The PDK used here is IHP SG13G2 with a modified .lib file: the timing, capacitance and power values were changed, while the .lef, .gds and wire RC files are unchanged. All results below are for the modified .lib, and differ from what the original PDK gives.

**src/rtl/alu_pkg.sv**
```systemverilog
// Opcode map, FSM state type and mul/div classification shared by the EX-stage ALU.
package alu_pkg;

    localparam logic [4:0] ALU_ADD    = 5'd0;
    localparam logic [4:0] ALU_SUB    = 5'd1;
    localparam logic [4:0] ALU_SLL    = 5'd2;
    localparam logic [4:0] ALU_SLT    = 5'd3;
    localparam logic [4:0] ALU_SLTU   = 5'd4;
    localparam logic [4:0] ALU_XOR    = 5'd5;
    localparam logic [4:0] ALU_SRL    = 5'd6;
    localparam logic [4:0] ALU_SRA    = 5'd7;
    localparam logic [4:0] ALU_OR     = 5'd8;
    localparam logic [4:0] ALU_AND    = 5'd9;
    localparam logic [4:0] ALU_PASSB  = 5'd10;
    localparam logic [4:0] ALU_MUL    = 5'd16;
    localparam logic [4:0] ALU_MULH   = 5'd17;
    localparam logic [4:0] ALU_MULHSU = 5'd18;
    localparam logic [4:0] ALU_MULHU  = 5'd19;
    localparam logic [4:0] ALU_DIV    = 5'd20;
    localparam logic [4:0] ALU_DIVU   = 5'd21;
    localparam logic [4:0] ALU_REM    = 5'd22;
    localparam logic [4:0] ALU_REMU   = 5'd23;

    typedef enum logic [1:0] {
        IDLE,
        BUSY,
        DONE
    } state_t;

    // Codes 16..23 form the M-extension block.
    function automatic logic is_muldiv(input logic [4:0] code);
        return code[4:3] == 2'b10;
    endfunction

endpackage

```
**src/rtl/ex_alu_stage_if.sv**
```systemverilog
// ID/EX-to-EX/MEM ALU bundle; master drives operands, slave is the ALU stage.
interface ex_alu_stage_if #(parameter int XLEN = 32);

    logic            in_valid_i;
    logic [4:0]      alu_ctrl_i;
    logic            alu_op2_sel_i;
    logic [XLEN-1:0] op1_i;
    logic [XLEN-1:0] op2_i;
    logic [XLEN-1:0] sz_alu_i;
    logic            flush_i;
    logic [XLEN-1:0] result_o;
    logic            zero_o;
    logic            out_valid_o;
    logic            stall_o;

    modport master (
        output in_valid_i, alu_ctrl_i, alu_op2_sel_i, op1_i, op2_i, sz_alu_i, flush_i,
        input  result_o, zero_o, out_valid_o, stall_o
    );

    modport slave (
        input  in_valid_i, alu_ctrl_i, alu_op2_sel_i, op1_i, op2_i, sz_alu_i, flush_i,
        output result_o, zero_o, out_valid_o, stall_o
    );

endinterface

```
**src/rtl/ex_muldiv_iter.sv**
```systemverilog
// Radix-2 iterative multiply/divide engine on operand magnitudes, sign-corrected on output.
// Used by ex_alu_stage only when EX_MULDIV_EN is defined.
module ex_muldiv_iter #(
    parameter int XLEN = 32
) (
    input  logic            clk,
    input  logic            rst_n,
    input  logic            start,
    input  logic            kill,
    input  logic            step,
    input  logic [2:0]      op,
    input  logic [XLEN-1:0] a,
    input  logic [XLEN-1:0] b,
    output logic            last,
    output logic [XLEN-1:0] result
);

    localparam int CW = $clog2(XLEN);

    logic [2*XLEN-1:0] acc;
    logic [XLEN-1:0]   opb_mag;
    logic [CW-1:0]     cnt;
    logic              is_div, is_hi, is_rem, neg, div0;

    logic              sgn_a, sgn_b;
    logic [XLEN-1:0]   mag_a, mag_b;
    logic [XLEN:0]     mul_sum, div_part;
    logic [XLEN-1:0]   div_diff, div_rem;
    logic              div_ge;
    logic [2*XLEN-1:0] mul_next, div_next, prod;

    // op[2] selects divide; for divide op[0]=unsigned, for multiply op[1:0] picks the signedness pair.
    always_comb begin
        if (op[2]) begin
            sgn_a = !op[0] && a[XLEN-1];
            sgn_b = !op[0] && b[XLEN-1];
        end else begin
            sgn_a = (op[1:0] == 2'b01 || op[1:0] == 2'b10) && a[XLEN-1];
            sgn_b = (op[1:0] == 2'b01) && b[XLEN-1];
        end
        mag_a = sgn_a ? -a : a;
        mag_b = sgn_b ? -b : b;
    end

    // Multiplier occupies acc low half and is consumed LSB first; the dividend shifts out MSB first.
    always_comb begin
        mul_sum  = {1'b0, acc[2*XLEN-1:XLEN]} + (acc[0] ? {1'b0, opb_mag} : '0);
        mul_next = {mul_sum, acc[XLEN-1:1]};
        div_part = acc[2*XLEN-1:XLEN-1];
        div_ge   = div_part >= {1'b0, opb_mag};
        div_diff = div_part[XLEN-1:0] - opb_mag;
        div_rem  = div_ge ? div_diff : div_part[XLEN-1:0];
        div_next = {div_rem, acc[XLEN-2:0], div_ge};
    end

    always_ff @(posedge clk or negedge rst_n) begin
        if (!rst_n) begin
            acc     <= '0;
            opb_mag <= '0;
            cnt     <= '0;
            is_div  <= 1'b0;
            is_hi   <= 1'b0;
            is_rem  <= 1'b0;
            neg     <= 1'b0;
            div0    <= 1'b0;
        end else if (kill) begin
            cnt <= '0;
        end else if (start) begin
            acc     <= {{XLEN{1'b0}}, mag_a};
            opb_mag <= mag_b;
            cnt     <= '0;
            is_div  <= op[2];
            is_hi   <= op[1:0] != 2'b00;
            is_rem  <= op[1];
            neg     <= (op[2] && op[1]) ? sgn_a : (sgn_a ^ sgn_b);
            div0    <= b == '0;
        end else if (step) begin
            cnt <= cnt + 1'b1;
            acc <= is_div ? div_next : mul_next;
        end
    end

    assign last = cnt == CW'(XLEN - 1);
    assign prod = neg ? -acc : acc;

    always_comb begin
        result = '0;
        if (!is_div) begin
            result = is_hi ? prod[2*XLEN-1:XLEN] : prod[XLEN-1:0];
        end else if (is_rem) begin
            result = neg ? -acc[2*XLEN-1:XLEN] : acc[2*XLEN-1:XLEN];
        end else if (div0) begin
            result = '1;
        end else begin
            result = neg ? -acc[XLEN-1:0] : acc[XLEN-1:0];
        end
    end

endmodule

```
**src/rtl/ex_alu_stage.sv**
```systemverilog
// Execute-stage ALU: operand-B mux, single-cycle ALU, control FSM and EX/MEM output registers.
// Define EX_MULDIV_EN to add the iterative M-extension engine and its stall path.
module ex_alu_stage
    import alu_pkg::*;
#(
    parameter int XLEN = 32
) (
    input  logic          clk,
    input  logic          rst_n,
    ex_alu_stage_if.slave bus
);

    logic [XLEN-1:0] opb, alu_res, md_result;
    logic            md_op, md_last, accept_sc, accept_md;
    state_t          state, state_next;

    assign opb = bus.alu_op2_sel_i ? bus.sz_alu_i : bus.op2_i;

    always_comb begin
        alu_res = '0;
        case (bus.alu_ctrl_i)
            ALU_ADD:   alu_res = bus.op1_i + opb;
            ALU_SUB:   alu_res = bus.op1_i - opb;
            ALU_SLL:   alu_res = bus.op1_i << opb[4:0];
            ALU_SRL:   alu_res = bus.op1_i >> opb[4:0];
            ALU_SRA:   alu_res = $unsigned($signed(bus.op1_i) >>> opb[4:0]);
            ALU_SLT:   alu_res = {{(XLEN-1){1'b0}}, $signed(bus.op1_i) < $signed(opb)};
            ALU_SLTU:  alu_res = {{(XLEN-1){1'b0}}, bus.op1_i < opb};
            ALU_XOR:   alu_res = bus.op1_i ^ opb;
            ALU_OR:    alu_res = bus.op1_i | opb;
            ALU_AND:   alu_res = bus.op1_i & opb;
            ALU_PASSB: alu_res = opb;
            default:   alu_res = '0;
        endcase
    end

`ifdef EX_MULDIV_EN
    assign md_op       = is_muldiv(bus.alu_ctrl_i);
    assign bus.stall_o = ((state == IDLE) && bus.in_valid_i && md_op) || (state == BUSY);

    ex_muldiv_iter #(.XLEN(XLEN)) u_muldiv (
        .clk    (clk),
        .rst_n  (rst_n),
        .start  (accept_md),
        .kill   (bus.flush_i),
        .step   (state == BUSY),
        .op     (bus.alu_ctrl_i[2:0]),
        .a      (bus.op1_i),
        .b      (opb),
        .last   (md_last),
        .result (md_result)
    );
`else
    assign md_op       = 1'b0;
    assign md_last     = 1'b0;
    assign md_result   = '0;
    assign bus.stall_o = 1'b0;
`endif

    assign accept_sc = (state == IDLE) && bus.in_valid_i && !bus.flush_i && !md_op;
    assign accept_md = (state == IDLE) && bus.in_valid_i && !bus.flush_i && md_op;

    always_ff @(posedge clk or negedge rst_n) begin
        if (!rst_n) state <= IDLE;
        else        state <= state_next;
    end

    always_comb begin
        state_next = state;
        if (bus.flush_i) begin
            state_next = IDLE;
        end else begin
            case (state)
                IDLE:    if (accept_md) state_next = BUSY;
                BUSY:    if (md_last) state_next = DONE;
                DONE:    state_next = IDLE;
                default: state_next = IDLE;
            endcase
        end
    end

    // Inputs seen while in DONE belong to the completing instruction and are not re-accepted.
    always_ff @(posedge clk or negedge rst_n) begin
        if (!rst_n) begin
            bus.result_o    <= '0;
            bus.zero_o      <= 1'b0;
            bus.out_valid_o <= 1'b0;
        end else if (bus.flush_i) begin
            bus.out_valid_o <= 1'b0;
        end else if (accept_sc) begin
            bus.result_o    <= alu_res;
            bus.zero_o      <= alu_res == '0;
            bus.out_valid_o <= 1'b1;
        end else if (state == DONE) begin
            bus.result_o    <= md_result;
            bus.zero_o      <= md_result == '0;
            bus.out_valid_o <= 1'b1;
        end else begin
            bus.out_valid_o <= 1'b0;
        end
    end

endmodule
```
**src/flat_wrapper.sv**
```systemverilog
// flat-port wrapper written by rule: the top's interface ports become plain ports
module ex_alu_stage_flat import alu_pkg::*;
#(
    parameter int XLEN = 32
)
  (clk, rst_n, bus_in_valid_i, bus_alu_ctrl_i, bus_alu_op2_sel_i, bus_op1_i, bus_op2_i, bus_sz_alu_i, bus_flush_i, bus_result_o, bus_zero_o, bus_out_valid_o, bus_stall_o);
  ex_alu_stage_if #(.XLEN(XLEN)) bus_i ();
  input  logic clk;
  input  logic rst_n;
  input wire logic [$bits(bus_i.in_valid_i)-1:0] bus_in_valid_i;
  input wire logic [$bits(bus_i.alu_ctrl_i)-1:0] bus_alu_ctrl_i;
  input wire logic [$bits(bus_i.alu_op2_sel_i)-1:0] bus_alu_op2_sel_i;
  input wire logic [$bits(bus_i.op1_i)-1:0] bus_op1_i;
  input wire logic [$bits(bus_i.op2_i)-1:0] bus_op2_i;
  input wire logic [$bits(bus_i.sz_alu_i)-1:0] bus_sz_alu_i;
  input wire logic [$bits(bus_i.flush_i)-1:0] bus_flush_i;
  output wire logic [$bits(bus_i.result_o)-1:0] bus_result_o;
  output wire logic [$bits(bus_i.zero_o)-1:0] bus_zero_o;
  output wire logic [$bits(bus_i.out_valid_o)-1:0] bus_out_valid_o;
  output wire logic [$bits(bus_i.stall_o)-1:0] bus_stall_o;
  assign bus_i.in_valid_i = bus_in_valid_i;
  assign bus_i.alu_ctrl_i = bus_alu_ctrl_i;
  assign bus_i.alu_op2_sel_i = bus_alu_op2_sel_i;
  assign bus_i.op1_i = bus_op1_i;
  assign bus_i.op2_i = bus_op2_i;
  assign bus_i.sz_alu_i = bus_sz_alu_i;
  assign bus_i.flush_i = bus_flush_i;
  assign bus_result_o = bus_i.result_o;
  assign bus_zero_o = bus_i.zero_o;
  assign bus_out_valid_o = bus_i.out_valid_o;
  assign bus_stall_o = bus_i.stall_o;
  ex_alu_stage #(.XLEN(XLEN)) u_core (.clk(clk), .rst_n(rst_n), .bus(bus_i));
endmodule
```
**config.mk**
```make
export PLATFORM = ihp-sg13g2
export DESIGN_NAME = ex_alu_stage_flat
export DESIGN_NICKNAME = d
export VERILOG_FILES = /design/src/rtl/alu_pkg.sv /design/src/rtl/ex_alu_stage_if.sv /design/src/rtl/ex_muldiv_iter.sv /design/src/rtl/ex_alu_stage.sv /design/src/flat_wrapper.sv
export SDC_FILE = /design/constraint.sdc
export NUM_CORES = 1
export LEC_CHECK = 0
export BUFFER_PORTS_ARGS = -buffer_cell sg13g2_buf_4
export CAP_MARGIN = 30
export CORE_MARGIN = 20
export CORE_UTILIZATION = 30
export CTS_BUF_LIST = sg13g2_buf_8
export DETAILED_ROUTE_END_ITERATION = 8
export LIB_FILES = /design/modified/sg13g2_stdcell_typ_1p20V_25C.lib
export PLACE_DENSITY_LB_ADDON = 0.15
export SLEW_MARGIN = 20
export SYNTH_ARGS = -nofsm -noshare
export SYNTH_HDL_FRONTEND = slang
export SYNTH_SLANG_ARGS = --single-unit
```
**constraint.sdc**
```tcl
create_clock -name clk -period 5.1 [get_ports clk]
set_clock_uncertainty 0.2 [all_clocks]
set_input_delay 0.51 -clock clk [delete_from_list [all_inputs] [get_ports clk]]
set_output_delay 0.51 -clock clk [all_outputs]
set_load 0.02 [all_outputs]
```
**ihp-sg13g2_excerpts/config.mk**
```make
# Some lines of ihp-sg13g2/config.mk
# The design's config.mk overrides what is set with ?=.
export DONT_USE_CELLS += \
sg13g2_lgcp_1 \
sg13g2_sighold \
sg13g2_slgcp_1 \
sg13g2_dfrbp_2
export CORE_MARGIN ?= 17.5
export PLACE_DENSITY ?= 0.65
export MIN_ROUTING_LAYER    ?= Metal2
export MAX_ROUTING_LAYER    ?= Metal5
```
**ihp-sg13g2_excerpts/tech.lef**
```lef
# Some lines of ihp-sg13g2/lef/sg13g2_tech.lef
LAYER Metal2
  TYPE ROUTING ;
  DIRECTION VERTICAL ;
  PITCH 0.48 ;
  WIDTH 0.20 ;
END Metal2
LAYER Metal3
  TYPE ROUTING ;
  DIRECTION HORIZONTAL ;
  PITCH 0.42 ;
  WIDTH 0.20 ;
END Metal3
LAYER Metal4
  TYPE ROUTING ;
  DIRECTION VERTICAL ;
  PITCH 0.48 ;
  WIDTH 0.20 ;
END Metal4
LAYER Metal5
  TYPE ROUTING ;
  DIRECTION HORIZONTAL ;
  PITCH 0.42 ;
  WIDTH 0.20 ;
END Metal5
# Some lines of ihp-sg13g2/lef/sg13g2_stdcell.lef
SITE CoreSite
  CLASS CORE ;
  SIZE 0.48 BY 3.78 ;
END CoreSite
```
**ihp-sg13g2_excerpts/setRC.tcl**
```tcl
# Some lines of ihp-sg13g2/setRC.tcl
# Resistance in kohm and capacitance in pF, per um of wire. Final timing uses extracted values instead.
set_layer_rc -layer Metal2 -resistance 2.53519E-03 -capacitance 1.69121E-04
set_layer_rc -layer Metal3 -resistance 1.54329E-03 -capacitance 1.82832E-04
set_layer_rc -layer Metal4 -resistance 6.31424E-04 -capacitance 1.66454E-04
set_layer_rc -layer Metal5 -resistance 6.84051E-04 -capacitance 8.57431E-05
set_wire_rc -signal -resistance 2.07259E-03 -capacitance 1.73072E-04
set_wire_rc -clock -resistance 2.48603E-03 -capacitance 1.44812E-04
```
**ihp-sg13g2_excerpts/modified/cells.lib**
```liberty
/* modified .lib: these are not the original PDK's values */
/* Excerpt of the modified library that the flow read. It holds, for a selection of cell families,
   the type with the most instances after synthesis of the first run. Some cells of the worst setup
   path after synthesis of the first run are included. Some of that path's arcs have their delay
   table, with only the index points near the path's slews and loads. Of an arc's conditions, only
   those that set its delay on the path are kept. Further tables are examples, with their first few
   index points only. Everything else is left out. */
/* /design/modified/sg13g2_stdcell_typ_1p20V_25C.lib (modified) */
library (sg13g2_stdcell_typ_1p20V_25C) {
  delay_model : table_lookup;
  capacitive_load_unit (1,pf);
  leakage_power_unit : "1pW";
  time_unit : "1ns";
  voltage_unit : "1V";
  nom_voltage : 1.2;
  power_lut_template (POWER_7x7ds1) {
    variable_1 : input_transition_time;
    variable_2 : total_output_net_capacitance;
  }
  lu_table_template (TIMING_DELAY_7x7ds1) {
    variable_1 : input_net_transition;
    variable_2 : total_output_net_capacitance;
  }
  power_lut_template (passive_POWER_7x1ds1) {
    variable_1 : input_transition_time;
  }
  cell (sg13g2_a21oi_1) {
    area : 9.072;
    cell_leakage_power : 99.595;
    pin (Y) {
      direction : "output";
      function : "!((A1*A2)+B1)";
    }
    pin (A1) {
      direction : "input";
      capacitance : 0.00213988;
    }
    pin (A2) {
      direction : "input";
      capacitance : 0.00216514;
    }
    pin (B1) {
      direction : "input";
      capacitance : 0.00204359;
    }
  }
  cell (sg13g2_a221oi_1) {
    area : 14.5152;
    pin (Y) {
      direction : "output";
      function : "!((A1*A2)+(B1*B2)+C1)";
      timing () {
        related_pin : "B2";
        timing_sense : negative_unate;
        timing_type : combinational;
        when : "(A1 * !A2 * B1 * !C1)";
        cell_fall (TIMING_DELAY_7x7ds1) {
          index_1 ("0.0186, 0.0966");
          index_2 ("0.001, 0.0234");
          values ( \
            "0.0558731, 0.161904", \
            "0.0896076, 0.203974" \
          );
        }
      }
    }
    pin (A1) {
      direction : "input";
      capacitance : 0.00210625;
    }
    pin (A2) {
      direction : "input";
      capacitance : 0.00213175;
    }
    pin (B1) {
      direction : "input";
      capacitance : 0.00207642;
    }
    pin (B2) {
      direction : "input";
      capacitance : 0.00214462;
    }
    pin (C1) {
      direction : "input";
      capacitance : 0.00202769;
    }
  }
  cell (sg13g2_and2_1) {
    area : 9.072;
    cell_leakage_power : 93.5748;
    pin (X) {
      direction : "output";
      function : "(A*B)";
      timing () {
        related_pin : "B";
        timing_sense : positive_unate;
        timing_type : combinational;
        cell_fall (TIMING_DELAY_7x7ds1) {
          index_1 ("0.0186, 0.0966, 0.174");
          index_2 ("0.001, 0.0234, 0.039");
          values ( \
            "0.101998, 0.195822, 0.25401", \
            "0.161627, 0.257328, 0.315755", \
            "0.200631, 0.298569, 0.357195" \
          );
        }
      }
    }
    pin (A) {
      direction : "input";
      capacitance : 0.00254256;
    }
    pin (B) {
      direction : "input";
      capacitance : 0.00253612;
    }
  }
  cell (sg13g2_buf_1) {
    area : 7.2576;
    cell_leakage_power : 119.142;
    pin (X) {
      direction : "output";
      function : "A";
    }
    pin (A) {
      direction : "input";
      capacitance : 0.00226339;
    }
  }
  cell (sg13g2_buf_2) {
    area : 9.072;
    pin (X) {
      direction : "output";
      function : "A";
      timing () {
        related_pin : "A";
        timing_sense : positive_unate;
        timing_type : combinational;
        cell_fall (TIMING_DELAY_7x7ds1) {
          index_1 ("0.0186, 0.0966, 0.174");
          index_2 ("0.001, 0.0468");
          values ( \
            "0.108665, 0.218171", \
            "0.173245, 0.285065", \
            "0.215704, 0.330914" \
          );
        }
      }
    }
    pin (A) {
      direction : "input";
      capacitance : 0.00261926;
    }
  }
  cell (sg13g2_dfrbpq_1) {
    area : 48.9888;
    cell_leakage_power : 342.046;
    pin (Q) {
      direction : "output";
      function : "IQ";
      timing () {
        related_pin : "CLK";
        timing_sense : non_unate;
        timing_type : rising_edge;
        cell_rise (TIMING_DELAY_7x7ds1) {
          index_1 ("0.0186, 0.0966");
          index_2 ("0.001, 0.0234");
          values ( \
            "0.207895, 0.294669", \
            "0.257864, 0.345404" \
          );
        }
      }
    }
    pin (CLK) {
      direction : "input";
      capacitance : 0.00213265;
      internal_power () {
        rise_power (passive_POWER_7x1ds1) {
          index_1 ("0.0186, 0.0966, 0.174");
          values ( \
            "0.00740136, 0.00714254, 0.00716022" \
          );
        }
      }
    }
    pin (D) {
      direction : "input";
      capacitance : 0.00109311;
    }
    pin (RESET_B) {
      direction : "input";
      capacitance : 0.00391673;
    }
    ff (IQ,IQN) {
      clear : "RESET_B'";
      clocked_on : "CLK";
      next_state : "D";
    }
  }
  cell (sg13g2_inv_1) {
    area : 5.4432;
    cell_leakage_power : 73.7137;
    pin (Y) {
      direction : "output";
      function : "!(A)";
      timing () {
        related_pin : "A";
        timing_sense : negative_unate;
        timing_type : combinational;
        cell_rise (TIMING_DELAY_7x7ds1) {
          index_1 ("0.0186, 0.0966, 0.174");
          index_2 ("0.001, 0.0234");
          values ( \
            "0.0246776, 0.101876", \
            "0.0478001, 0.152855", \
            "0.0593512, 0.193236" \
          );
        }
      }
    }
    pin (A) {
      direction : "input";
      capacitance : 0.00209324;
    }
  }
  cell (sg13g2_mux2_1) {
    area : 18.144;
    cell_leakage_power : 155.194;
    pin (X) {
      direction : "output";
      function : "(!S*A0)+(S*A1)";
      internal_power () {
        related_pin : "S";
        rise_power (POWER_7x7ds1) {
          index_1 ("0.0186, 0.0966, 0.174");
          index_2 ("0.001, 0.0234, 0.039");
          values ( \
            "0.00544606, 0.00567442, 0.00569092", \
            "0.00539126, 0.00560804, 0.00564308", \
            "0.00537254, 0.00554684, 0.0055838" \
          );
        }
      }
    }
    pin (A0) {
      direction : "input";
      capacitance : 0.002002;
    }
    pin (A1) {
      direction : "input";
      capacitance : 0.00207692;
    }
    pin (S) {
      direction : "input";
      capacitance : 0.00363622;
    }
  }
  cell (sg13g2_mux2_2) {
    area : 19.9584;
    pin (X) {
      direction : "output";
      function : "(!S*A0)+(S*A1)";
      timing () {
        related_pin : "S";
        timing_sense : negative_unate;
        timing_type : combinational;
        when : "(A0 * !A1)";
        cell_fall (TIMING_DELAY_7x7ds1) {
          index_1 ("0.0186, 0.0966");
          index_2 ("0.001, 0.0468");
          values ( \
            "0.19835, 0.295807", \
            "0.239713, 0.337482" \
          );
        }
      }
    }
    pin (A0) {
      direction : "input";
      capacitance : 0.0019959;
    }
    pin (A1) {
      direction : "input";
      capacitance : 0.00207019;
    }
    pin (S) {
      direction : "input";
      capacitance : 0.00363037;
    }
  }
  cell (sg13g2_nand2_1) {
    area : 7.2576;
    cell_leakage_power : 49.5598;
    pin (Y) {
      direction : "output";
      function : "!(A*B)";
    }
    pin (A) {
      direction : "input";
      capacitance : 0.00230874;
    }
    pin (B) {
      direction : "input";
      capacitance : 0.0023825;
    }
  }
  cell (sg13g2_nand2_2) {
    area : 10.8864;
    pin (Y) {
      direction : "output";
      function : "!(A*B)";
      timing () {
        related_pin : "B";
        timing_sense : negative_unate;
        timing_type : combinational;
        cell_fall (TIMING_DELAY_7x7ds1) {
          index_1 ("0.0186, 0.0966");
          index_2 ("0.001, 0.0468");
          values ( \
            "0.0332044, 0.131853", \
            "0.0567819, 0.168451" \
          );
        }
      }
    }
    pin (A) {
      direction : "input";
      capacitance : 0.0044733;
    }
    pin (B) {
      direction : "input";
      capacitance : 0.0045705;
    }
  }
  cell (sg13g2_nor2_1) {
    area : 7.2576;
    cell_leakage_power : 85.4112;
    pin (Y) {
      direction : "output";
      function : "!(A+B)";
    }
    pin (A) {
      direction : "input";
      capacitance : 0.00279743;
    }
    pin (B) {
      direction : "input";
      capacitance : 0.00268554;
    }
  }
  cell (sg13g2_nor4_2) {
    area : 21.7728;
    pin (Y) {
      direction : "output";
      function : "!(A+B+C+D)";
      timing () {
        related_pin : "A";
        timing_sense : negative_unate;
        timing_type : combinational;
        cell_fall (TIMING_DELAY_7x7ds1) {
          index_1 ("0.0186, 0.0966");
          index_2 ("0.001, 0.0468, 0.078");
          values ( \
            "0.0292929, 0.089233, 0.127129", \
            "0.0650728, 0.139895, 0.179629" \
          );
        }
      }
    }
    pin (A) {
      direction : "input";
      capacitance : 0.00529817;
    }
    pin (B) {
      direction : "input";
      capacitance : 0.00525979;
    }
    pin (C) {
      direction : "input";
      capacitance : 0.0052183;
    }
    pin (D) {
      direction : "input";
      capacitance : 0.00509125;
    }
  }
  cell (sg13g2_o21ai_1) {
    area : 9.072;
    cell_leakage_power : 78.5168;
    pin (Y) {
      direction : "output";
      function : "!((A1+A2)*B1)";
      timing () {
        related_pin : "A1";
        timing_sense : negative_unate;
        timing_type : combinational;
        cell_rise (TIMING_DELAY_7x7ds1) {
          index_1 ("0.0186, 0.0966");
          index_2 ("0.001, 0.0234, 0.039");
          values ( \
            "0.117641, 0.393584, 0.582532", \
            "0.167813, 0.450616, 0.640063" \
          );
        }
      }
      internal_power () {
        related_pin : "B1";
        rise_power (POWER_7x7ds1) {
          index_1 ("0.0186, 0.0966");
          index_2 ("0.001, 0.0234, 0.039");
          values ( \
            "0.00110473, 0.00143974, 0.00143476", \
            "0.00100468, 0.00128577, 0.00131119" \
          );
        }
      }
    }
    pin (A1) {
      direction : "input";
      capacitance : 0.00360756;
    }
    pin (A2) {
      direction : "input";
      capacitance : 0.00357444;
    }
    pin (B1) {
      direction : "input";
      capacitance : 0.0034343;
    }
  }
  cell (sg13g2_or2_1) {
    area : 9.072;
    cell_leakage_power : 125.236;
    pin (X) {
      direction : "output";
      function : "(A+B)";
    }
    pin (A) {
      direction : "input";
      capacitance : 0.00232062;
    }
    pin (B) {
      direction : "input";
      capacitance : 0.00215929;
    }
  }
  cell (sg13g2_or4_1) {
    area : 14.5152;
    pin (X) {
      direction : "output";
      function : "(A+B+C+D)";
      timing () {
        related_pin : "A";
        timing_sense : positive_unate;
        timing_type : combinational;
        cell_fall (TIMING_DELAY_7x7ds1) {
          index_1 ("0.0186, 0.0966");
          index_2 ("0.001, 0.0234, 0.039");
          values ( \
            "0.191915, 0.281491, 0.323786", \
            "0.218885, 0.30844, 0.351475" \
          );
        }
      }
    }
    pin (A) {
      direction : "input";
      capacitance : 0.00243258;
    }
    pin (B) {
      direction : "input";
      capacitance : 0.00234732;
    }
    pin (C) {
      direction : "input";
      capacitance : 0.00231653;
    }
    pin (D) {
      direction : "input";
      capacitance : 0.00223935;
    }
  }
  cell (sg13g2_tielo) {
    area : 7.2576;
    cell_leakage_power : 65.9467;
    pin (L_LO) {
      direction : "output";
      function : "0";
    }
  }
  cell (sg13g2_xnor2_1) {
    area : 14.5152;
    cell_leakage_power : 233.72;
    pin (Y) {
      direction : "output";
      function : "!(A^B)";
      timing () {
        related_pin : "B";
        timing_sense : positive_unate;
        timing_type : combinational;
        when : "A";
        cell_fall (TIMING_DELAY_7x7ds1) {
          index_1 ("0.0186, 0.0966");
          index_2 ("0.001, 0.0234");
          values ( \
            "0.100716, 0.228466", \
            "0.145541, 0.276669" \
          );
        }
      }
    }
    pin (A) {
      direction : "input";
      capacitance : 0.0059591;
    }
    pin (B) {
      direction : "input";
      capacitance : 0.00539361;
    }
  }
}
```
The following results are with the modified .lib, not the original.
### Word-level counts from Yosys, hierarchy flattened

Index checks and enable logic that the tools add are counted.

* memories kept: 0
* bits in registers: 36
* RAM bits: 0
* memory bits (read-only): 0
* input bits: 106
* word-level logic and storage cells: 48
* output and inout port bits: 35
* bits in latches: 0

* add/subtract/negate cells: 2
* $lt $le $gt $ge: 2
* mux-type cells: 11
* bitwise gates (word level): 4
* divide/modulo/power cells: 0
* reduce and logical (&&, ||, !) cells: 9
* eq/ne operators: 13
* shift-type cells: 3
* multiply operators: 0

Operators by type and width (number)
* 32-bit case mux with 11 select lines: 1
* 32-bit two-way mux: 3
* 32-bit less-than comparator: 2
* 32-bit adder: 1
* 32-bit bitwise AND: 1
* 32-bit logical NOT: 1
* 32-bit OR: 1
* 32-bit by 5-bit << shifter with 32-bit output: 1
* 32-bit by 5-bit >> shifter with 32-bit output: 1
* 32-bit by 5-bit >>> shifter with 32-bit output: 1
* 32-bit subtractor: 1
* 32-bit bitwise XOR: 1
* 5-bit by 3-bit equality test with 1-bit output (second input constant): 4
* 5-bit by 4-bit equality test with 1-bit output (second input constant): 3
* 5-bit by 2-bit equality test with 1-bit output (second input constant): 2
* 5-bit by 1-bit equality test with 1-bit output (second input constant): 1
* 5-bit logical NOT: 1
* 1-bit two-way mux: 5
* 2-bit two-way mux: 2
* 2-bit by 1-bit equality test with 1-bit output (second input constant): 1
* 2-bit equality test (second input constant): 1
* 1-bit logical AND: 2
* 2-bit logical NOT: 1
* 2-bit by 1-bit != test with 1-bit output (second input constant): 1
* 5 further kinds: 5

### Depth between registers and ports, before layout

Gate-level depths: netlist of the first run.

* depth after elaboration: 5
* depth in mapped cells: 25
* depth with buffers taken out: 16

### Worst setup path after synthesis of the first run

Ideal clock, no wire load.

* kind: input to register
* from: input bus_alu_op2_sel_i
* to: register, netlist name u_core.bus.zero_o
* cell stages on the path: 24
* setup time: 0.190 ns
* setup slack: 0.217 ns
* required time: 4.710 ns
* arrival: 4.492 ns
* buffers on the path: 8
* cell sequence: buf_16 -> mux2_2 -> buf_8 -> xnor2_1 -> and3_1 -> buf_8 -> a221oi_1 -> buf_4 -> nor4_2 -> o21ai_1 -> buf_4 -> a221oi_1 -> buf_2 -> or4_1 -> buf_8 -> and2_1 -> a221oi_1 -> buf_4 -> nand2_2 -> a21oi_2 -> mux2_1 -> nor4_2 -> nand4_1 -> o21ai_1

* longest elaborated chain between the ends: 5
* elaborated cells on any way between the ends: 14
* those cells by class: add/sub: 2; order compare: 2; shift: 3; mux: 3; bitwise: 3; reduce/logical: 1

Ends and longest elaborated chain
* from (decl): RTL line flat_wrapper.sv:12 `input wire logic [$bits(bus_i.alu_op2_sel_i)-1:0] bus_alu_op2_sel_i;`
* 32-bit two-way mux (*): RTL line ex_alu_stage.sv:17 `assign opb = bus.alu_op2_sel_i ? bus.sz_alu_i : bus.op2_i;`
* 32-bit subtractor, or another cell as far along: RTL line ex_alu_stage.sv:23 `ALU_SUB: alu_res = bus.op1_i - opb;`
* 32-bit case mux with 11 select lines (*): RTL line ex_alu_stage.sv:21 `case (bus.alu_ctrl_i)`
* 32-bit logical NOT (*): RTL line ex_alu_stage.sv:92 `bus.zero_o <= alu_res == '0;`
* 1-bit two-way mux (*): RTL line ex_alu_stage.sv:90 `end else if (accept_sc) begin`

Mark *: on every way between the ends. The rest lies on a longest branch, timed or not.
A chain may end at the register's enable or synchronous reset.

### Final worst setup path of the first run

* from: input bus_alu_op2_sel_i
* to: register, netlist name u_core.bus.zero_o

* longest elaborated chain between the ends: 5
* elaborated cells on any way between the ends: 14
* those cells by class: add/sub: 2; order compare: 2; shift: 3; mux: 3; bitwise: 3; reduce/logical: 1

Ends and longest elaborated chain (RTL line)
* 32-bit two-way mux (*): ex_alu_stage.sv:17
* 32-bit subtractor, or another cell as far along: ex_alu_stage.sv:23
* 32-bit case mux with 11 select lines (*): ex_alu_stage.sv:21
* 32-bit logical NOT (*): ex_alu_stage.sv:92
* 1-bit two-way mux (*): ex_alu_stage.sv:90

Marks and branches as above.

### The excerpt's cells in the synthesized netlist of the first run

Instances and area
* o21ai_1: number 216, area of all instances 1959.6 sq um
* nand2_1: number 186, area of all instances 1349.9 sq um
* buf_1: number 179, area of all instances 1299.1 sq um
* nor2_1: number 162, area of all instances 1175.7 sq um
* mux2_1: number 139, area of all instances 2522.0 sq um
* a21oi_1: number 122, area of all instances 1106.8 sq um
* a221oi_1: number 61, area of all instances 885.4 sq um
* inv_1: number 60, area of all instances 326.6 sq um
* xnor2_1: number 41, area of all instances 595.1 sq um
* buf_2: number 41, area of all instances 372.0 sq um
* and2_1: number 38, area of all instances 344.7 sq um
* dfrbpq_1: number 34, area of all instances 1665.6 sq um
* or2_1: number 23, area of all instances 208.7 sq um
* or4_1: number 13, area of all instances 188.7 sq um
* nor4_2: number 3, area of all instances 65.3 sq um
* mux2_2: number 3, area of all instances 59.9 sq um
* nand2_2: number 1, area of all instances 10.9 sq um
* tielo: number 1, area of all instances 7.3 sq um
* types not in the excerpt (20): number 474, area of all instances 6633.3 sq um
* total: number 1797, area of all instances 20776.5 sq um

### Worst setup path after synthesis of the first run, arc by arc

Ideal clock, no wire load.

* kind: input to register
* input arrival: 0.5100 ns

Arc by arc
* buf_16: arc A to X, edges rise to rise, input slew 0.0000 ns, load 0.0516 pF, arc delay 0.1014 ns
* mux2_2: arc S to X, edges rise to fall, input slew 0.0462 ns, load 0.0084 pF, arc delay 0.2288 ns
* buf_8: arc A to X, edges fall to fall, input slew 0.0551 ns, load 0.0198 pF, arc delay 0.1551 ns
* xnor2_1: arc B to Y, edges fall to fall, input slew 0.0432 ns, load 0.0139 pF, arc delay 0.1892 ns
* and3_1: arc A to X, edges fall to fall, input slew 0.1440 ns, load 0.0084 pF, arc delay 0.2132 ns
* buf_8: arc A to X, edges fall to fall, input slew 0.0680 ns, load 0.0084 pF, arc delay 0.1588 ns
* a221oi_1: arc A2 to Y, edges fall to rise, input slew 0.0367 ns, load 0.0039 pF, arc delay 0.1693 ns
* buf_4: arc A to X, edges rise to rise, input slew 0.1339 ns, load 0.0207 pF, arc delay 0.2552 ns
* nor4_2: arc A to Y, edges rise to fall, input slew 0.0758 ns, load 0.0121 pF, arc delay 0.0728 ns
* o21ai_1: arc A1 to Y, edges fall to rise, input slew 0.0858 ns, load 0.0039 pF, arc delay 0.1968 ns
* buf_4: arc A to X, edges rise to rise, input slew 0.1461 ns, load 0.0134 pF, arc delay 0.2526 ns
* a221oi_1: arc B2 to Y, edges rise to fall, input slew 0.0653 ns, load 0.0026 pF, arc delay 0.0839 ns
* buf_2: arc A to X, edges fall to fall, input slew 0.0937 ns, load 0.0108 pF, arc delay 0.1947 ns
* or4_1: arc A to X, edges fall to fall, input slew 0.0573 ns, load 0.0084 pF, arc delay 0.2350 ns
* buf_8: arc A to X, edges fall to fall, input slew 0.0612 ns, load 0.0104 pF, arc delay 0.1543 ns
* and2_1: arc B to X, edges fall to fall, input slew 0.0375 ns, load 0.0057 pF, arc delay 0.1363 ns
* a221oi_1: arc B2 to Y, edges fall to rise, input slew 0.0520 ns, load 0.0039 pF, arc delay 0.1627 ns
* buf_4: arc A to X, edges rise to rise, input slew 0.1333 ns, load 0.0109 pF, arc delay 0.2401 ns
* nand2_2: arc B to Y, edges rise to fall, input slew 0.0601 ns, load 0.0063 pF, arc delay 0.0580 ns
* a21oi_2: arc A2 to Y, edges fall to rise, input slew 0.0392 ns, load 0.0074 pF, arc delay 0.0865 ns
* mux2_1: arc S to X, edges rise to fall, input slew 0.0674 ns, load 0.0054 pF, arc delay 0.2137 ns
* nor4_2: arc A to Y, edges fall to rise, input slew 0.0528 ns, load 0.0061 pF, arc delay 0.1622 ns
* nand4_1: arc A to Y, edges rise to fall, input slew 0.1288 ns, load 0.0034 pF, arc delay 0.1102 ns
* o21ai_1: arc A2 to Y, edges fall to rise, input slew 0.0907 ns, load 0.0011 pF, arc delay 0.1519 ns

* arrival: 4.4925 ns
* required time: 4.7097 ns
* setup slack: 0.2172 ns

The following results are with the modified .lib, not the original.
==> metrics.md, run 1 <==
| Metric | Value |
|---|---|
| CTS tree | done |
| Layout filler cell count | 4619 |
| Number of global-route vias before repair | 14957 |
| H-tree depth | 3 |
| Most numerous cell in the Yosys netlist | o21ai_1 |
| DIE AREA | 91900 um^2 |
| Reg power frac | 20.8% |
| Startpoint Class | input pin |
| Register area share after synthesis | 8.02% |
| Clk Latency, worst-skew pair | 0.33 ns |
| Max-fanout violation count | 0 |
| Total global-route track usage | 10.6% |
| Clock sink total | 34 |
| Crit-path max FO | 8 |
| PwrDens | 55.6 nW/um^2 |
| Tmin final | 4.94 ns |
| Internal Power | 0.000745 W |
| Synth cell count leaders | o21ai_1, nand2_1, buf_1, nor2_1, mux2_1 |
| Final wirelength | 77300 um |
| Die height | 303 um |
| Largest stage delay on the critical path | 0.33 ns |
| Post-Syn Nets | 1903 |
| Final hold slack | 0.191 ns |
| Area growth from synthesis to layout | 20.8% |
| Worst EP required | 5.04 ns |
| Initial antenna violation count | 0 |
| Post-synth top area share | 12.1% |
| Core area | 67500 um^2 |
| DR pass1 iterations | 8 |
| Clock Path Buffers | 2 |
| Site Rows | 68 |
| Synth Register Bits | 34 |
| Io pins | 141 |
| Sw frac | 46.4% |
| CP endpoint kind | flop |
| F_max | 0.202 GHz |
| Period Utilization, post-route | 96.9% |
| Top_reg_cell synth | dfrbpq_1 |
| Drt drc | 0 |
| Worst setup path class | input pin to flop |
| Mean area per synthesized cell | 11.6 um^2 |
| Die width | 303 um |
| Max VDD drop | 1.34 mV |
| Slew at the pin closest to its max-slew limit | 0.951 ns |
| Hold_buf cts | 0 |
| Worst hold path class | flop to flop |
| Crit-path most repeated cell | buf_1 |
| Post-route setup TNS | 0 ns |
| Cell area after synthesis | 20800 um^2 |
| Inst Count DP | 2162 |
| Cts bufs inserted | 9 |
| First-pass GRT wire length | 112000 um |
| Critical-path cell with the highest stage delay | and4_1 |
| Starting density of the core | 30.8% |
| Synth unique cells | 38 |
| Part of the power in combinational logic | 67.3% |
| RSZ-0062 raised after global routing | true |
| Finish-stage setup viols | 0 |
| Status | finished clean |
| Final Power | 0.00140 W |
| Clock Pin Slew Worst Setup and Hold Paths | 0.05 ns |
| Iter 0 DRT Violations | 905 |
| Fin. Hold Viols | 0 |
| Clock Power Share | 12.0% |
| Critical path data arrival time | 4.88 ns |
| N_diodes | 0 |
| Reg2reg setup slack | 4.24 ns |
| Final Non-Filler Cells | 2206 |
| Max-cap violations | 0 |
| Switching power | 0.000648 W |
| Remaining Overflow, GRT | 0 |
| DR vias/cell | 6.78 |
| Leading area contributor after synthesis | mux2_1 |
| Ys Warns | 1 |
| Gpl congestion | 0.591 |
| Largest net degree at the start of global routing | 9 |
| Area contributors post-synth | mux2_1, o21ai_1, mux4_1 |
| IO buf count | 139 |
| Layout net count | 2308 |
| Taps Inserted | 0 |
| Cell count after synthesis | 1797 |
| Layout cell share with drive strength beyond 1 | 11.7% |
| Leakage | 3040 nW |
| Relative slew slack | 62.1% |
| CTS root buf | buf_8 |
| Fin. max-slew vios | 0 |
| Vias after detailed routing | 14962 |
| Final ANT Viol Nets | 0 |
| DP HPWL | 66700 um |
| Drt wl/cell | 35.0 um |
timing repair:
item,CTS,global route
setup endpoints to repair,1,5
gates resized for setup,12,37
gates cloned,0,0
hold endpoints to repair,0,0
setup buffers,8,22
pin swaps,6,41
cell usage in the layout, fill, tap and decap left out, types with 38 or more instances in the layout:
master    instances
buf_4           140
and2_1           38
nand2_1         186
mux4_1           45
a21oi_1         119
nor3_1           57
xnor2_1          41
mux2_1          133
a221oi_1         61
inv_1            66
buf_1           447
o21ai_1         216
buf_8            38
buf_2            43
nor2_1          161
nand3_1          71
a22oi_1          53
power by group through the flow:
stage          combinational (W)  clock [W]  sequential [W]
5_1_grt                  0.00103   0.000177        0.000294
3_5_place_dp            0.000895          0        0.000294
4_1_cts                 0.000904   0.000167        0.000291
6_report                0.000939   0.000167        0.000290
3_3_place_gp            0.000893          0        0.000294
2_1_floorplan           0.000520          0        0.000311
metrics by stage:
step	utilization (%)	setup WS [ns]	area (um^2)
global placement	36.0	-0.516	24300
floorplan	-	0.217	20800
detailed placement	36.0	-1.54	24300
global route	37.2	-0.101	25100
CTS	36.5	0.0429	24700
finish	37.2	0.160	25100
flip-flops by register name (all words and copies together), names as in the netlist:
name	count
u_core.bus.out_valid_o	1
u_core.bus.zero_o	1
u_core.bus.result_o	32
critical path, delay by kind of cell:
family	cells	cell delay (ns)
muxes	2	0.42
buffers and inverters	13	1.96
and+or+nand+nor	8	1.19
AOI/OAI and AO/OA	5	0.82
path summary, 6_finish.rpt:
| check | start | to | depth (start not counted) |
|---|---|---|---|
| setup / recovery | bus_alu_op2_sel_i | u_core.bus.zero_o | 28 |
| hold / removal | u_core.bus.result_o[20] | u_core.bus.result_o[20] | 2 |
| setup reg to reg | u_core.bus.result_o[4] | u_core.bus.result_o[4] | 2 |
| hold reg to reg | u_core.bus.result_o[20] | u_core.bus.result_o[20] | 2 |
| max in group asynchronous | rst_n | u_core.bus.result_o[27] | 3 |
| min in group asynchronous | rst_n | u_core.bus.result_o[20] | 1 |
cell type report:
type                       instances  area (um^2)  area share (%)
timing repair buffer             664         6580            26.2
inverter                          60          327            1.30
clock buffer                       9          212           0.846
sequential                        34         1670            6.64
clock inverter                     6         32.7           0.130
tie                                1         7.26          0.0289
multi-input combinational       1432        16300            64.9
per-layer routing:
metal | wire (um) | share of wire (%) | GRT usage (%) | vias to the layer above
Metal1 | - | - | - | 7246
Metal2 | 34800 | 45 | 23.6 | 7046
Metal3 | 37700 | 49 | 18.7 | 633
Metal4 | 4370 | 5.7 | 0.434 | 37
Metal5 | 322 | 0.42 | 0.0924 | -
logic make-up after synthesis:
logic type             count (synthesis)  synth area share [%]
buffers and inverters                330                  13.9
XOR/XNOR                              54                  3.77
AO/OA/AOI/OAI                        494                  24.4
other                                  1                0.0349
multiplexers                         187                  20.7
flip-flops                            34                  8.02
AND/OR/NAND/NOR                      697                  29.2
(Power assumes the default switching activity.)
==> inputs of run 2 (changes only) <==
- clock period: 5.1 -> 5.68 ns (I/O delays scaled with it)
The following results are with the modified .lib, not the original.
==> run 2 against run 1 <==
Via count decreased by 7.6%. Clock-buffer cell count did not move. Total power decreased by 17%. Register-to-register slack improved by 0.60 ns. Utilization decreased by 3.7 points. Critical path type unchanged. Largest power group unchanged. Highest routed layer unchanged.
==> metrics.md, run 2 (synthesis gave the netlist of run 1 again) <==
| Metric | Value |
|---|---|
| Worst setup path class | input pin to flop |
| Layout cell share with drive strength beyond 1 | 10.3% |
| Drt drc | 0 |
| Remaining Overflow, GRT | 0 |
| Drt wl/cell | 37.9 um |
| Area growth from synthesis to layout | 8.67% |
| Period Utilization, post-route | 94.3% |
| Cts bufs inserted | 9 |
| Layout net count | 2038 |
| Fin. Hold Viols | 0 |
| Gpl congestion | 0.597 |
| Status | finished clean |
| CTS root buf | buf_8 |
| Critical-path cell with the highest stage delay | mux4_1 |
| Inst Count DP | 1916 |
| Core area | 67500 um^2 |
| Die height | 303 um |
| Clock Pin Slew Worst Setup and Hold Paths | 0.05 ns |
| Layout filler cell count | 4691 |
| Critical Path, Cell by Cell | buf_4 > mux2_1 > buf_8 > buf_1 > mux4_1 > mux2_1 > nand3_1 > nand3_1 > nand2_1 > nand4_1 > nor4_1 > and4_1 > and4_1 > nand4_1 > or4_1 > nor4_2 > and4_1 > nand4_1 > o21ai_1 |
| FF+latch area | 1670 um^2 |
| Clock Path Buffers | 2 |
| RSZ-0062 raised after global routing | false |
| Total global-route track usage | 10.1% |
| Cell Area, Placed | 22300 um^2 |
| Worst path bufs/invs | 3 |
| Site Rows | 68 |
| Worst hold stages | 2 |
| Reg2reg setup slack | 4.84 ns |
| Worst r2r path cells | 2 |
| Iter 0 DRT Violations | 1015 |
| DIE AREA | 91900 um^2 |
| Largest stage delay on the critical path | 0.42 ns |
| Worst EP required | 5.62 ns |
| Final Cell Area | 22600 um^2 |
| Commonest cells after routing, fill and taps aside | buf_1, o21ai_1, nand2_1 |
| Largest net degree at the start of global routing | 9 |
| F_max | 0.187 GHz |
| Top cell family by delay on the critical path | simple AND/OR/NAND/NOR gates |
| Relative slew slack | 62.3% |
| Die width | 303 um |
| First-pass GRT wire length | 106000 um |
| CTS tree | done |
| Final Non-Filler Cells | 1936 |
| Tmin final | 5.36 ns |
| DP HPWL | 63400 um |
| Worst path depth | 19 |
| Slew at the pin closest to its max-slew limit | 0.946 ns |
| N_diodes | 0 |
| Share of the core filled with cells | 33.5% |
| DR vias/cell | 7.14 |
| Vias after detailed routing | 13826 |
| Starting density of the core | 30.8% |
| Area occupied by multi-input gates | 16200 um^2 |
| Max-cap violations | 0 |
| Worst hold path class | flop to flop |
| Initial antenna violation count | 0 |
| Largest reg by FF count | u_core.bus.result_o |
| Final ANT Viol Nets | 0 |
| Io pins | 141 |
| Taps Inserted | 0 |
| Max-fanout violation count | 0 |
| Critical path data arrival time | 5.30 ns |
| Max VDD drop | 1.41 mV |
| Final hold slack | 0.199 ns |
| CP endpoint kind | flop |
| PwrDens | 51.6 nW/um^2 |
| Fin. max-slew vios | 0 |
| H-tree depth | 3 |
| Leakage | 3200 nW |
| Fin worst setup slack | 0.323 ns |
| Pre-CTS setup slack | -0.464 ns |
| Clock sink total | 34 |
| Crit-path max FO | 8 |
| Max FFs per register | 32 |
| IO buf count | 139 |
| Leading cell type in the layout, fill and taps excluded | buf_1 |
| Finish-stage setup viols | 0 |
| Number of global-route vias before repair | 13818 |
| DR pass1 iterations | 5 |
| Startpoint Class | input pin |
| Final wirelength | 73500 um |
| Top Registers | u_core.bus.result_o (32), u_core.bus.out_valid_o (1), u_core.bus.zero_o (1) |
| Clk Latency, worst-skew pair | 0.33 ns |
-- run 2: changes by cell type in the layout (fill, tap and decap cells not counted), moves of 2 or more --
cell / change
buf_8: -17
mux2_2: -6
buf_1: -226
buf_2: -21
nor3_1: +2
a21oi_2: -3
buf_16: -5
nor3_2: -2
a21oi_1: +3
mux2_1: +6
-- run 2: per-layer routing --
layer   up-vias  routed length (um)  GRT usage [%]
Metal3      562               36200           17.9
Metal4       20                4010          0.489
Metal1     6699                   -              -
Metal2     6545               33100           22.4
Metal5        -                 130              0
-- run 2: timing repair --
item                                    in CTS  in global routing
hold buffers                                 0                  0
setup buffers                                1                  4
gates resized for setup                      0                  6
endpoints found under the setup margin       1                  1
pin swaps                                    2                  3
-- run 2: power by group --
group	internal, W	total (W)	switching, W
Clock	0.0000884	0.000154	0.0000622
Combinational	0.000278	0.000752	0.000473
Sequential	0.000247	0.000260	0.0000127
Total	0.000614	0.00117	0.000548
-- run 2: final timing paths --
kind | from | to
max | bus_alu_op2_sel_i | u_core.bus.zero_o
min | u_core.bus.result_o[26] | u_core.bus.result_o[26]
max reg2reg | u_core.bus.result_o[1] | u_core.bus.result_o[1]
min reg2reg | u_core.bus.result_o[26] | u_core.bus.result_o[26]
max in group asynchronous | rst_n | u_core.bus.result_o[29]
min in group asynchronous | rst_n | u_core.bus.result_o[14]
-- run 2: final cells by class --
type,count,share of cell area (%)
multi-input cells,1432,71.9
repair buffers,394,18.2
flip-flops and latches,34,7.38
inverters,60,1.45
clock buffers,9,0.940
clock inverters,6,0.145
tie cells,1,0.0321
-- run 2: metrics by stage --
stage,total power [W],setup TNS (ns)
CTS,0.00116,0
floorplan,0.000746,0
detailed placement,0.00100,-0.464
global route,0.00125,0
global placement,0.00100,-0.388
finish,0.00117,0
-- run 2: worst register-to-register path: cells and delay by family (launching register included) --
family                 cells  stage delay [ns]
flip-flops                 1             0.26
buffers and inverters      1             0.06
AO/OA/AOI/OAI              1             0.16
==> inputs of run 3 (changes only) <==
- CORE_MARGIN: 20 -> 22
The following results are with the modified .lib, not the original.
==> run 3 against run 2 <==
Sequential power is essentially flat. Non-clock buffer count rose by 23. First-iteration DRC count increased by 0.49%. Routed wire length rose by 3.0%. Global-route usage about the same. Worst hold slack got worse by 0.0019 ns. Register-to-register slack about the same. Clock power about the same. Sequential cell count unchanged. Utilization down 0.42 points. Combinational power is 0.8% higher. Critical path type unchanged.
==> metrics.md, run 3 (synthesis gave the netlist of run 1 again) <==
| Metric | Value |
|---|---|
| Remaining Overflow, GRT | 0 |
| Status | finished clean |
| Final hold slack | 0.197 ns |
| Startpoint Class | input pin |
| Clock Pin Slew Worst Setup and Hold Paths | 0.05 ns |
| Layout net count | 2061 |
| Site Rows | 69 |
| Io pins | 141 |
| Layout cell share with drive strength beyond 1 | 10.1% |
| Max-fanout violation count | 0 |
| Total global-route track usage | 10.1% |
| DP HPWL | 65600 um |
| Worst hold stages | 2 |
| Fin. Hold Viols | 0 |
| Final Cell Area | 22700 um^2 |
| Period Utilization, post-route | 93.6% |
| Final wirelength | 75600 um |
| Leading cell type in the layout, fill and taps excluded | buf_1 |
| Tmin final | 5.31 ns |
| Drt wl/cell | 38.6 um |
| Top Registers | u_core.bus.result_o (32), u_core.bus.out_valid_o (1), u_core.bus.zero_o (1) |
| First-pass GRT wire length | 108000 um |
| Crit-path most repeated cell | o21ai_1 |
| CTS tree | done |
| Leakage | 3260 nW |
| Number of global-route vias before repair | 13726 |
| Final ANT Viol Nets | 0 |
| Finish-stage setup viols | 0 |
| PwrDens | 51.7 nW/um^2 |
| Critical path data arrival time | 5.26 ns |
| Largest reg by FF count | u_core.bus.result_o |
| Fin worst setup slack | 0.365 ns |
| Drt drc | 0 |
| Critical Path, Cell by Cell | buf_4 > buf_8 > buf_8 > mux2_1 > a21oi_1 > o21ai_1 > a21o_1 > or4_1 > a22oi_1 > a221oi_1 > o21ai_1 > o21ai_1 > a21oi_2 > nor3_2 > xnor2_1 > a221oi_1 > and4_1 > nand4_1 > o21ai_1 |
| DR pass1 iterations | 5 |
| DR vias/cell | 7.10 |
| Cell Area, Placed | 22400 um^2 |
| Iter 0 DRT Violations | 1020 |
| Crit-path max FO | 8 |
| CTS root buf | buf_8 |
| Hold_buf cts | 0 |
| Gpl congestion | 0.592 |
| Worst EP required | 5.62 ns |
| Worst r2r path cells | 2 |
| DIE AREA | 94400 um^2 |
| Pre-CTS setup slack | -0.104 ns |
| Clk Latency, worst-skew pair | 0.34 ns |
| Commonest cells after routing, fill and taps aside | buf_1, o21ai_1, nand2_1 |
| Starting density of the core | 30.3% |
| Vias after detailed routing | 13918 |
| Cts bufs inserted | 9 |
| Die height | 307 um |
| Die width | 307 um |
| Clock sink total | 34 |
| Worst setup path class | input pin to flop |
| H-tree depth | 3 |
| Relative slew slack | 70.5% |
| Core area | 68600 um^2 |
| Largest stage delay on the critical path | 0.53 ns |
| IO buf count | 139 |
| CP endpoint kind | flop |
| Taps Inserted | 0 |
| N_diodes | 0 |
| Worst hold path class | flop to flop |
| Fin. max-slew vios | 0 |
| Critical-path cell with the highest stage delay | o21ai_1 |
| Area growth from synthesis to layout | 9.10% |
| Max VDD drop | 3.32 mV |
| Clock Path Buffers | 2 |
| Final Non-Filler Cells | 1959 |
| F_max | 0.188 GHz |
| Slew at the pin closest to its max-slew limit | 0.740 ns |
| Largest net degree at the start of global routing | 9 |
| Initial antenna violation count | 0 |
| Max-cap violations | 0 |
| Inst Count DP | 1940 |
| Post-route setup TNS | 0 ns |
| Max FFs per register | 32 |
==> run 3: cell count changes in the layout (fill, tap and decap cells not counted) <==
cell and delta:
buf_1 +26, buf_2 +2, buf_8 -5
==> run 3: per-stage QoR <==
stage	power (W)	utilization [%]
global route	0.00126	33.0
CTS	0.00116	33.0
finish	0.00117	33.0
floorplan	0.000746	-
global placement	0.00101	32.6
detailed placement	0.00101	32.6
==> run 3: report_power, final <==
part / internal [W] / switching (W) / total [W]
sequential: 0.000247 / 0.0000129 / 0.000260
combinational: 0.000278 / 0.000480 / 0.000758
clock: 0.0000884 / 0.0000618 / 0.000153
==> run 3: path summary, 6_finish.rpt <==
check                                              from                      end  slack, ns
min in group asynchronous                         rst_n   u_core.bus.result_o[6]       0.36
worst max register to register  u_core.bus.result_o[31]  u_core.bus.result_o[31]       4.83
max in group asynchronous                         rst_n  u_core.bus.result_o[30]       3.98
worst min register to register  u_core.bus.result_o[27]  u_core.bus.result_o[27]       0.20
worst min-delay path            u_core.bus.result_o[27]  u_core.bus.result_o[27]       0.20
worst max-delay path                  bus_alu_op2_sel_i        u_core.bus.zero_o       0.37
==> run 3: what timing repair did <==
| item | in CTS | in global routing |
|---|---|---|
| setup buffers | 0 | 4 |
| resized for setup | 0 | 1 |
| setup endpoints to repair | 0 | 1 |
==> run 3: layout make-up <==
class / count / area (um^2)
Fill cell: 4839 / 45900
Clock buffer: 9 / 212
Timing Repair Buffer: 417 / 4190
Sequential cell: 34 / 1670
Multi-Input combinational cell: 1432 / 16200
Inverter: 60 / 327
Clock inverter: 6 / 32.7
Tie cell: 1 / 7.26
==> run 3: critical path, delay by kind of cell <==
family | cells | cell delay (ns)
mux | 1 | 0.29
xor+xnor | 1 | 0.16
buf+inv | 3 | 0.50
compound gates | 10 | 2.87
simple gates | 4 | 0.86
==> run 3: routing by layer <==
metal / up-vias / wire length, um / GRT usage [%]
Metal1: 6742 / - / -
Metal4: 22 / 3970 / 0.433
Metal2: 6651 / 34500 / 22.7
Metal3: 503 / 36900 / 17.7
Metal5: - / 206 / 0.0545
